## config.mk

```make
export PLATFORM = asap7
export DESIGN_NAME = alu_operand_mux_flat
export DESIGN_NICKNAME = d
export VERILOG_FILES = /design/src/rtl/alu_operand_mux_if.sv /design/src/rtl/alu_operand_mux.sv /design/src/flat_wrapper.sv
export SDC_FILE = /design/constraint.sdc
export NUM_CORES = 1
export LEC_CHECK = 0
export BUFFER_PORTS_ARGS = -buffer_cell BUFx4_ASAP7_75t_R
export CAP_MARGIN = 25
export CORE_MARGIN = 1
export CORE_UTILIZATION = 35
export CORNER = TC
export DETAILED_ROUTE_END_ITERATION = 10
export PLACE_DENSITY_LB_ADDON = 0.12
export SYNTH_ARGS = -nofsm -noshare
export SYNTH_HDL_FRONTEND = slang
export SYNTH_SLANG_ARGS = --single-unit
```

## constraint.sdc

```tcl
# times in ps, capacitances in fF
create_clock -name clk -period 270 [get_ports clk]
set_input_delay 40.5 -clock clk [delete_from_list [all_inputs] [get_ports clk]]
set_output_delay 40.5 -clock clk [all_outputs]
set_load 3 [all_outputs]
```

## src/rtl/alu_operand_mux_if.sv

```systemverilog
// Operand-select bus for alu_operand_mux: candidate operands, select and qualifier in,
// selected value plus registered/debug observations out. Parity signals exist only under
// ALU_OPERAND_MUX_PARITY_EN.
interface alu_operand_mux_if #(
  parameter int unsigned WIDTH = 32,
  parameter int unsigned CNT_W = 16
);
  logic [WIDTH-1:0] a;
  logic [WIDTH-1:0] b;
  logic             s;
  logic             in_valid;
  logic [WIDTH-1:0] c;
  logic [WIDTH-1:0] c_q;
  logic             out_valid;
  logic             zero;
  logic [CNT_W-1:0] sel_a_cnt;
`ifdef ALU_OPERAND_MUX_PARITY_EN
  logic             parity;
  logic             parity_c;

  modport master (
    output a, b, s, in_valid,
    input  c, c_q, out_valid, zero, sel_a_cnt, parity, parity_c
  );

  modport slave (
    input  a, b, s, in_valid,
    output c, c_q, out_valid, zero, sel_a_cnt, parity, parity_c
  );
`else
  modport master (
    output a, b, s, in_valid,
    input  c, c_q, out_valid, zero, sel_a_cnt
  );

  modport slave (
    input  a, b, s, in_valid,
    output c, c_q, out_valid, zero, sel_a_cnt
  );
`endif
endinterface

```

## src/rtl/alu_operand_mux.sv

```systemverilog
// Second-operand 2:1 selector for the single-cycle ALU, with a registered debug copy,
// zero flag and saturating select-a counter. Optional parity: ALU_OPERAND_MUX_PARITY_EN.
module alu_operand_mux #(
  parameter int unsigned WIDTH = 32,
  parameter int unsigned CNT_W = 16
) (
  input  logic             clk,
  input  logic             reset,
  alu_operand_mux_if.slave bus
);

  logic [WIDTH-1:0] c_d;
  logic [WIDTH-1:0] data_q;
  logic             valid_q;
  logic [CNT_W-1:0] cnt_q;
  logic [CNT_W-1:0] cnt_d;

  // An unknown select falls into the else branch, so it resolves to b.
  always_comb begin
    c_d = bus.b;
    if (bus.s == 1'b1) begin
      c_d = bus.a;
    end
  end

  always_comb begin
    cnt_d = cnt_q;
    if (bus.in_valid && bus.s && (cnt_q != {CNT_W{1'b1}})) begin
      cnt_d = cnt_q + 1'b1;
    end
  end

  always_ff @(posedge clk) begin
    if (reset) begin
      data_q  <= '0;
      valid_q <= 1'b0;
      cnt_q   <= '0;
    end else begin
      valid_q <= bus.in_valid;
      cnt_q   <= cnt_d;
      if (bus.in_valid) begin
        data_q <= c_d;
      end
    end
  end

  assign bus.c         = c_d;
  assign bus.zero      = (c_d == '0);
  assign bus.c_q       = data_q;
  assign bus.out_valid = valid_q;
  assign bus.sel_a_cnt = cnt_q;

`ifdef ALU_OPERAND_MUX_PARITY_EN
  logic parity_q;

  always_ff @(posedge clk) begin
    if (reset) begin
      parity_q <= 1'b0;
    end else if (bus.in_valid) begin
      parity_q <= ^c_d;
    end
  end

  assign bus.parity   = parity_q;
  assign bus.parity_c = ^c_d;
`endif

endmodule

```

## src/flat_wrapper.sv

```systemverilog
// flat-port wrapper written by rule: the top's interface ports become plain ports
module alu_operand_mux_flat 
#(
  parameter int unsigned WIDTH = 32,
  parameter int unsigned CNT_W = 16
)
  (clk, reset, bus_a, bus_b, bus_s, bus_in_valid, bus_c, bus_c_q, bus_out_valid, bus_zero, bus_sel_a_cnt);
  alu_operand_mux_if #(.WIDTH(WIDTH), .CNT_W(CNT_W)) bus_i ();
  input  logic clk;
  input  logic reset;
  input wire logic [$bits(bus_i.a)-1:0] bus_a;
  input wire logic [$bits(bus_i.b)-1:0] bus_b;
  input wire logic [$bits(bus_i.s)-1:0] bus_s;
  input wire logic [$bits(bus_i.in_valid)-1:0] bus_in_valid;
  output wire logic [$bits(bus_i.c)-1:0] bus_c;
  output wire logic [$bits(bus_i.c_q)-1:0] bus_c_q;
  output wire logic [$bits(bus_i.out_valid)-1:0] bus_out_valid;
  output wire logic [$bits(bus_i.zero)-1:0] bus_zero;
  output wire logic [$bits(bus_i.sel_a_cnt)-1:0] bus_sel_a_cnt;
  assign bus_i.a = bus_a;
  assign bus_i.b = bus_b;
  assign bus_i.s = bus_s;
  assign bus_i.in_valid = bus_in_valid;
  assign bus_c = bus_i.c;
  assign bus_c_q = bus_i.c_q;
  assign bus_out_valid = bus_i.out_valid;
  assign bus_zero = bus_i.zero;
  assign bus_sel_a_cnt = bus_i.sel_a_cnt;
  alu_operand_mux #(.WIDTH(WIDTH), .CNT_W(CNT_W)) u_core (.clk(clk), .reset(reset), .bus(bus_i));
endmodule
```

==> results of run 1 <==
## state kept, by name (all words and copies together) (netlist names)
name,flops
u_core.bus.sel_a_cnt,16
u_core.bus.out_valid,1
u_core.bus.c_q,32
## worst paths after layout
path	from	to	depth (start not counted)
setup / recovery	bus_s	bus_zero	7
setup reg to reg	u_core.bus.sel_a_cnt[5]	u_core.bus.sel_a_cnt[14]	5
hold reg to reg	u_core.bus.sel_a_cnt[15]	u_core.bus.sel_a_cnt[15]	2
hold / removal	reset	u_core.bus.sel_a_cnt[0]	3
## cells by family (layout without fill, tap and decap cells)
kind of cell           after synthesis  after routing  share of synthesized area, %
AND/OR/NAND/NOR                    119            119                          28.6
AO/OA/AOI/OAI                       78             78                          21.8
buffers and inverters               71            257                          9.79
flip-flops                          49             49                          37.3
XOR/XNOR                             6              6                          2.51
## metal layers
| metal | global-route usage [%] | vias to the layer above | share of wire (%) |
|---|---|---|---|
| M4 | 4.84 | 78 | 14 |
| M7 | 0 | - | 0 |
| M2 | 18.6 | 1758 | 40 |
| M5 | 3.82 | 0 | 7.5 |
| M3 | 12.9 | 228 | 39 |
| M6 | 0 | 0 | 0 |
| M1 | - | 1443 | - |
## layout by cell type (no fill, tap or decap)
| cell | netlist | routed |
|---|---|---|
| BUFx4 | 0 | 139 |
| INVx1 | 52 | 51 |
| DFFHQNx1 | 49 | 49 |
| BUFx3 | 2 | 40 |
| NAND2x1 | 36 | 36 |
| OA211x2 | 34 | 34 |
| AND2x2 | 41 | 33 |
| AO21x1 | 24 | 24 |
| OR5x1 | 10 | 10 |
| AND2x4 | 0 | 8 |
| AO21x2 | 8 | 8 |
| OR4x1 | 8 | 8 |
| BUFx4f | 0 | 8 |
| NOR2x1 | 7 | 7 |
| BUFx2 | 15 | 7 |
| OR2x2 | 6 | 6 |
| XNOR2x2 | 6 | 6 |
| OA21x2 | 5 | 5 |
| BUFx6f | 1 | 5 |
| AND3x1 | 4 | 4 |
| OR3x1 | 3 | 3 |
| AOI21x1 | 3 | 3 |
| AND4x1 | 3 | 3 |
| INVx6 | 0 | 2 |
| AO22x1 | 2 | 2 |
| AOI211x1 | 2 | 2 |
| INVx3 | 0 | 2 |
| BUFx12f | 0 | 2 |
| NOR3x1 | 1 | 1 |
| INVx2 | 1 | 1 |
## cell usage after synthesis (all sizes together)
cell type	instances	area share [%]
NAND2	36	8.2
AND2	41	9.4
AO22	2	0.69
XNOR2	6	2.5
AOI211	2	0.91
DFFHQN	49	37
AND3	4	0.91
BUF	18	3.7
OA211	34	10
NOR2	7	1.6
OA21	5	1.3
AND4	3	0.80
NOR3	1	0.42
INV	53	6.1
AO21	32	7.6
OR5	10	3.0
OR3	3	0.69
OR2	6	1.4
AOI21	3	0.91
OR4	8	2.1
## through the flow
step / power [W] / utilization, % / instance area, µm² / hold WS (ps) / setup TNS, ps
floorplan: 0.000323 / - / 38.3 / 47.5 / 0
global placement: 0.000406 / 54.0 / 57.8 / 67.2 / -34.3
detailed placement: 0.000406 / 54.0 / 57.8 / 67.1 / -36.5
CTS: 0.000502 / 55.3 / 59.2 / 9.57 / 0
global route: 0.000520 / 56.4 / 60.3 / 7.82 / -1.95
finish: 0.000503 / 56.4 / 60.3 / 9.95 / 0
## power groups by stage
| stage | Combinational (W) | Sequential, W | Clock [W] |
|---|---|---|---|
| after floorplan | 0.0000821 | 0.000241 | 0 |
| after global placement | 0.000165 | 0.000241 | 0 |
| after detailed placement | 0.000164 | 0.000241 | 0 |
| after CTS | 0.000168 | 0.000232 | 0.000102 |
| after global routing | 0.000178 | 0.000233 | 0.000109 |
| final | 0.000172 | 0.000232 | 0.000100 |
## what timing repair did
item	CTS	global route
hold buffers	2	0
pin swaps	3	11
cloned	0	1
resized for setup	18	16
setup endpoints to repair	1	1
hold endpoints to repair	4	0
setup buffers	0	5
## layout make-up
class                   count  area [µm²]
flip-flops and latches     49        14.3
multi-input cells         203        20.7
repair buffers            196        20.0
well taps                  76        2.22
clock buffers               5       0.365
inverters                  53        2.41
fillers                   634        46.7
clock inverters             3       0.262
## critical path: stages
cell     delay [ps]
BUFx12f          16
AND2x4           18
AO21x2           25
OR4x1            37
OR5x1            48
NOR3x1           19
BUFx6f           20
==> flow_metrics.py, run 1 <==
metrics = {
    "outcome": {
        "status": "completed",
    },
    "floorplan": {
        "die_area_um2": 155,
        "core-area_um2": 107,
        "fp.dieW_um": 12.5,
        "chipHeight_um": 12.5,
        "row_count": 38,
        "io_pins": 150,
        "initial_core_util_pct": 35.8,
    },
    "yosys": {
        "synth_seq_cells": 49,
        "yosysSeqAreaShare_pct": 37.3,
        "yosysUniqueCellTypes": 24,
        "synth_warnings": 1,
        "syn_nets": 391,
        "avgSynthCellArea_um2": 0.119,
        "syn_inst": 323,
        "netlist_area_um2": 38.3,
    },
    "cts": {
        "clk_latency_ps": 61,
        "cts_buffers": 5,
        "clkTransAtPathRegs_ps": 52,
        "h-tree-depth": 2,
        "cts_tree": "built",
        "cts_root_buf": "BUFx2",
        "clockBufferDepth": 2,
        "cts.sinks": 49,
    },
    "layout": {
        "finalNonFillerCells": 585,
        "drive_gt1_share_pct": 60.1,
        "area_growth_pct": 57.4,
        "diodes": 0,
        "nets": 576,
    },
    "sta": {
        "timing.final.ws_setup_ps": 2.90,
        "clock-skew-final_ps": 8.24,
        "finalSetupViolCount": 0,
        "rsz0062_at_grt": "yes",
        "fmax_mhz": 3740,
        "final_max_slew_viol_count": 0,
        "maxSlewHeadroom_pct": 76.3,
        "worstMarginPinSlew_ps": 75.7,
        "hold_viol": 0,
        "min_period_ps": 267,
        "period_share_pct": 98.9,
    },
    "drt": {
        "totalWireLength_um": 1040,
        "dr.first_iter.drc_count": 39,
        "wl_m4_um": 146,
        "final_antenna_net_count": 0,
        "wl_per_cell_um": 1.77,
        "dr_total_vias": 3507,
        "m3_length_um": 401,
        "firstDrtPassIters": 3,
        "drt-m2-wl_um": 411,
        "drc": 0,
        "vias_per_cell": 5.99,
    },
    "grt": {
        "grtUsageTotal_pct": 8.03,
        "grt_max_degree": 39,
        "overflow": 0,
        "grt_pass1_vias": 3338,
        "grt_pass1_wl_um": 1590,
    },
    "placement": {
        "hpwl_um": 861,
        "place_inst": 569,
        "port_buffers": 149,
        "pre_cts_slack_ps": -36.5,
        "gp_congestion": 0.589,
    },
    "critical_path": {
        "crit_fanout": 6,
        "cp-start-kind": "input pin",
        "path_class": "in2out",
        "critical_path_required_ps": 230,
        "end_kind": "primary output",
        "reg2reg_slack_ps": 8,
        "crit_arrival_ps": 227,
    },
    "power_and_ir_drop": {
        "p_comb_share_pct": 34.1,
        "vdd_drop_max_v": 0.00377,
        "powerDensity_mw_per_mm2": 8350,
        "p_int_w": 0.000351,
        "p_clk_share_pct": 19.9,
        "netSwitchingPower_w": 0.000153,
        "seqPwrFrac_pct": 46.0,
        "p_leak_nw": 60.5,
        "p_sw_share_pct": 30.3,
    },
    "job": {
        "maxCapViolCount": 0,
    },
    "min_path": {
        "hold_class": "in2reg",
    },
}
Note: power is estimated with default switching activity, not from simulation.
==> run 2: changes to the inputs <==
--- a/config.mk
+++ b/config.mk
@@ -7,7 +7,7 @@
 export LEC_CHECK = 0
 export BUFFER_PORTS_ARGS = -buffer_cell BUFx4_ASAP7_75t_R
 export CAP_MARGIN = 25
-export CORE_MARGIN = 1
+export CORE_MARGIN = 1.2
 export CORE_UTILIZATION = 35
 export CORNER = TC
 export DETAILED_ROUTE_END_ITERATION = 10
==> run 2 against run 1 <==
Effect of this change: highest routed layer unchanged; die area is 6.5% higher; critical endpoint unchanged; sequential share of layout area is 0.086 points higher; the run now ends with setup timing unresolved; via count is 0.11% lower; largest cell class unchanged; wire length is 3.1% higher; cell area is 0.36% lower.
==> flow_metrics.py, run 2 (synthesized netlist as in run 1, its figures left out) <==
metrics = {
    "layout": {
        "nets": 572,
        "fin_util_pct": 56.5,
        "drive_gt1_share_pct": 59.8,
        "layout_commonest_cell": "BUFx4",
        "layout_common_cells": "BUFx4, INVx1, DFFHQNx1, AND2x2, NAND2x1",
        "area_growth_pct": 56.9,
        "fill_cells": 619,
        "largest_reg_flops": 32,
        "final_area_um2": 60.1,
        "diodes": 0,
    },
    "floorplan": {
        "row_count": 38,
        "fp.dieW_um": 12.9,
        "io_pins": 150,
        "die_area_um2": 165,
        "chipHeight_um": 12.9,
        "core-area_um2": 106,
        "initial_core_util_pct": 36.0,
    },
    "grt": {
        "grt_pass1_vias": 3597,
        "overflow": 0,
        "grt_pass1_wl_um": 1680,
        "grtUsageTotal_pct": 7.90,
        "grt_max_degree": 25,
    },
    "cts": {
        "cts.sinks": 49,
        "cts_tree": "built",
        "clockBufferDepth": 2,
        "clk_latency_ps": 57,
        "h-tree-depth": 2,
        "clkTransAtPathRegs_ps": 41,
        "cts_root_buf": "BUFx2",
        "cts_buffers": 5,
    },
    "critical_path": {
        "crit_arrival_ps": 230,
        "end_kind": "primary output",
        "path_class": "in2out",
        "cp-start-kind": "input pin",
        "crit_fanout": 8,
        "critical_path_required_ps": 230,
    },
    "sta": {
        "worstMarginPinSlew_ps": 80.0,
        "rsz0062_at_grt": "yes",
        "min_period_ps": 271,
        "clock-skew-final_ps": 5.68,
        "timing.final.ws_setup_ps": -0.516,
        "maxSlewHeadroom_pct": 75.0,
        "finalSetupViolCount": 1,
        "hold_viol": 0,
        "period_share_pct": 100,
        "fmax_mhz": 3700,
        "final_max_slew_viol_count": 0,
    },
    "drt": {
        "final_antenna_net_count": 0,
        "drc": 0,
        "dr_total_vias": 3503,
        "wl_per_cell_um": 1.84,
        "totalWireLength_um": 1070,
        "firstDrtPassIters": 2,
        "vias_per_cell": 6.03,
        "dr.first_iter.drc_count": 38,
    },
    "job": {
        "maxCapViolCount": 0,
    },
    "placement": {
        "place_area_um2": 57.7,
        "hpwl_um": 889,
        "port_buffers": 149,
        "gp_congestion": 0.573,
    },
    "power_and_ir_drop": {
        "p_leak_nw": 60.3,
        "vdd_drop_max_v": 0.00321,
        "powerDensity_mw_per_mm2": 8710,
    },
    "outcome": {
        "violations": "setup timing",
        "status": "complete, but fails checks",
    },
    "min_path": {
        "hold_class": "in2reg",
    },
}
-- run 2: cell types whose count changed in the layout (fill, tap and decap cells not counted), sizes merged --
cell | before | now
BUF | 201 | 199
INV | 56 | 54
-- run 2: layer usage --
layer / wire (µm) / global-route usage, %
M7: 0 / 0
M6: 0 / 0
M5: 99 / 4.61
M4: 128 / 5.01
M3: 465 / 14.5
M2: 376 / 15.1
-- run 2: power breakdown --
group          switching [W]  internal, W  total, W
Clock              0.0000673    0.0000535  0.000121
Combinational      0.0000703     0.000100  0.000170
Sequential        0.00000740     0.000224  0.000232
-- run 2: worst paths after layout --
path                            startpoint                       end  slack (ps)  cells past startpoint
setup / recovery                     bus_s                  bus_zero        -0.5                      7
hold / removal                       reset  u_core.bus.sel_a_cnt[15]          15                      3
setup reg to reg   u_core.bus.sel_a_cnt[5]   u_core.bus.sel_a_cnt[1]           5                      5
hold reg to reg   u_core.bus.sel_a_cnt[15]  u_core.bus.sel_a_cnt[15]          55                      1
-- run 2: cell type report --
class	instances	area [µm²]	area share [%]
multi-input cells	203	20.5	34.1
repair buffers	191	19.7	32.8
flip-flops and latches	49	14.3	23.8
inverters	53	2.43	4.05
well taps	76	2.22	3.69
clock buffers	8	0.846	1.41
repair inverters	1	0.0875	0.146
-- run 2: worst max-delay path, stage by stage --
cell	delay (ps)
BUFx12f	15
AND2x4	19
AO21x2	26
OR4x1	38
OR5x1	50
NOR3x1	18
BUFx6f	20
-- run 2: what timing repair did --
item / in CTS / in global routing
pin swaps: 3 / 7
resized for setup: 15 / 11
hold buffers: 1 / 1
gates cloned: 0 / 2
setup endpoints to repair: 1 / 1
setup buffers: 0 / 2
endpoints found under the hold margin: 3 / 1
-- run 2: through the flow --
stage	hold WS [ps]	worst slack [ps]	power, W	TNS [ps]	std cells
after detailed placement	56.8	-44.4	0.000406	-90.3	567
after floorplan	47.5	7.46	0.000323	0	323
final	15.4	-0.516	0.000523	-0.516	581
after global routing	10.6	-4.71	0.000541	-4.71	581
after CTS	3.28	2.00	0.000524	0	576
after global placement	56.4	-39.2	0.000406	-76.3	567
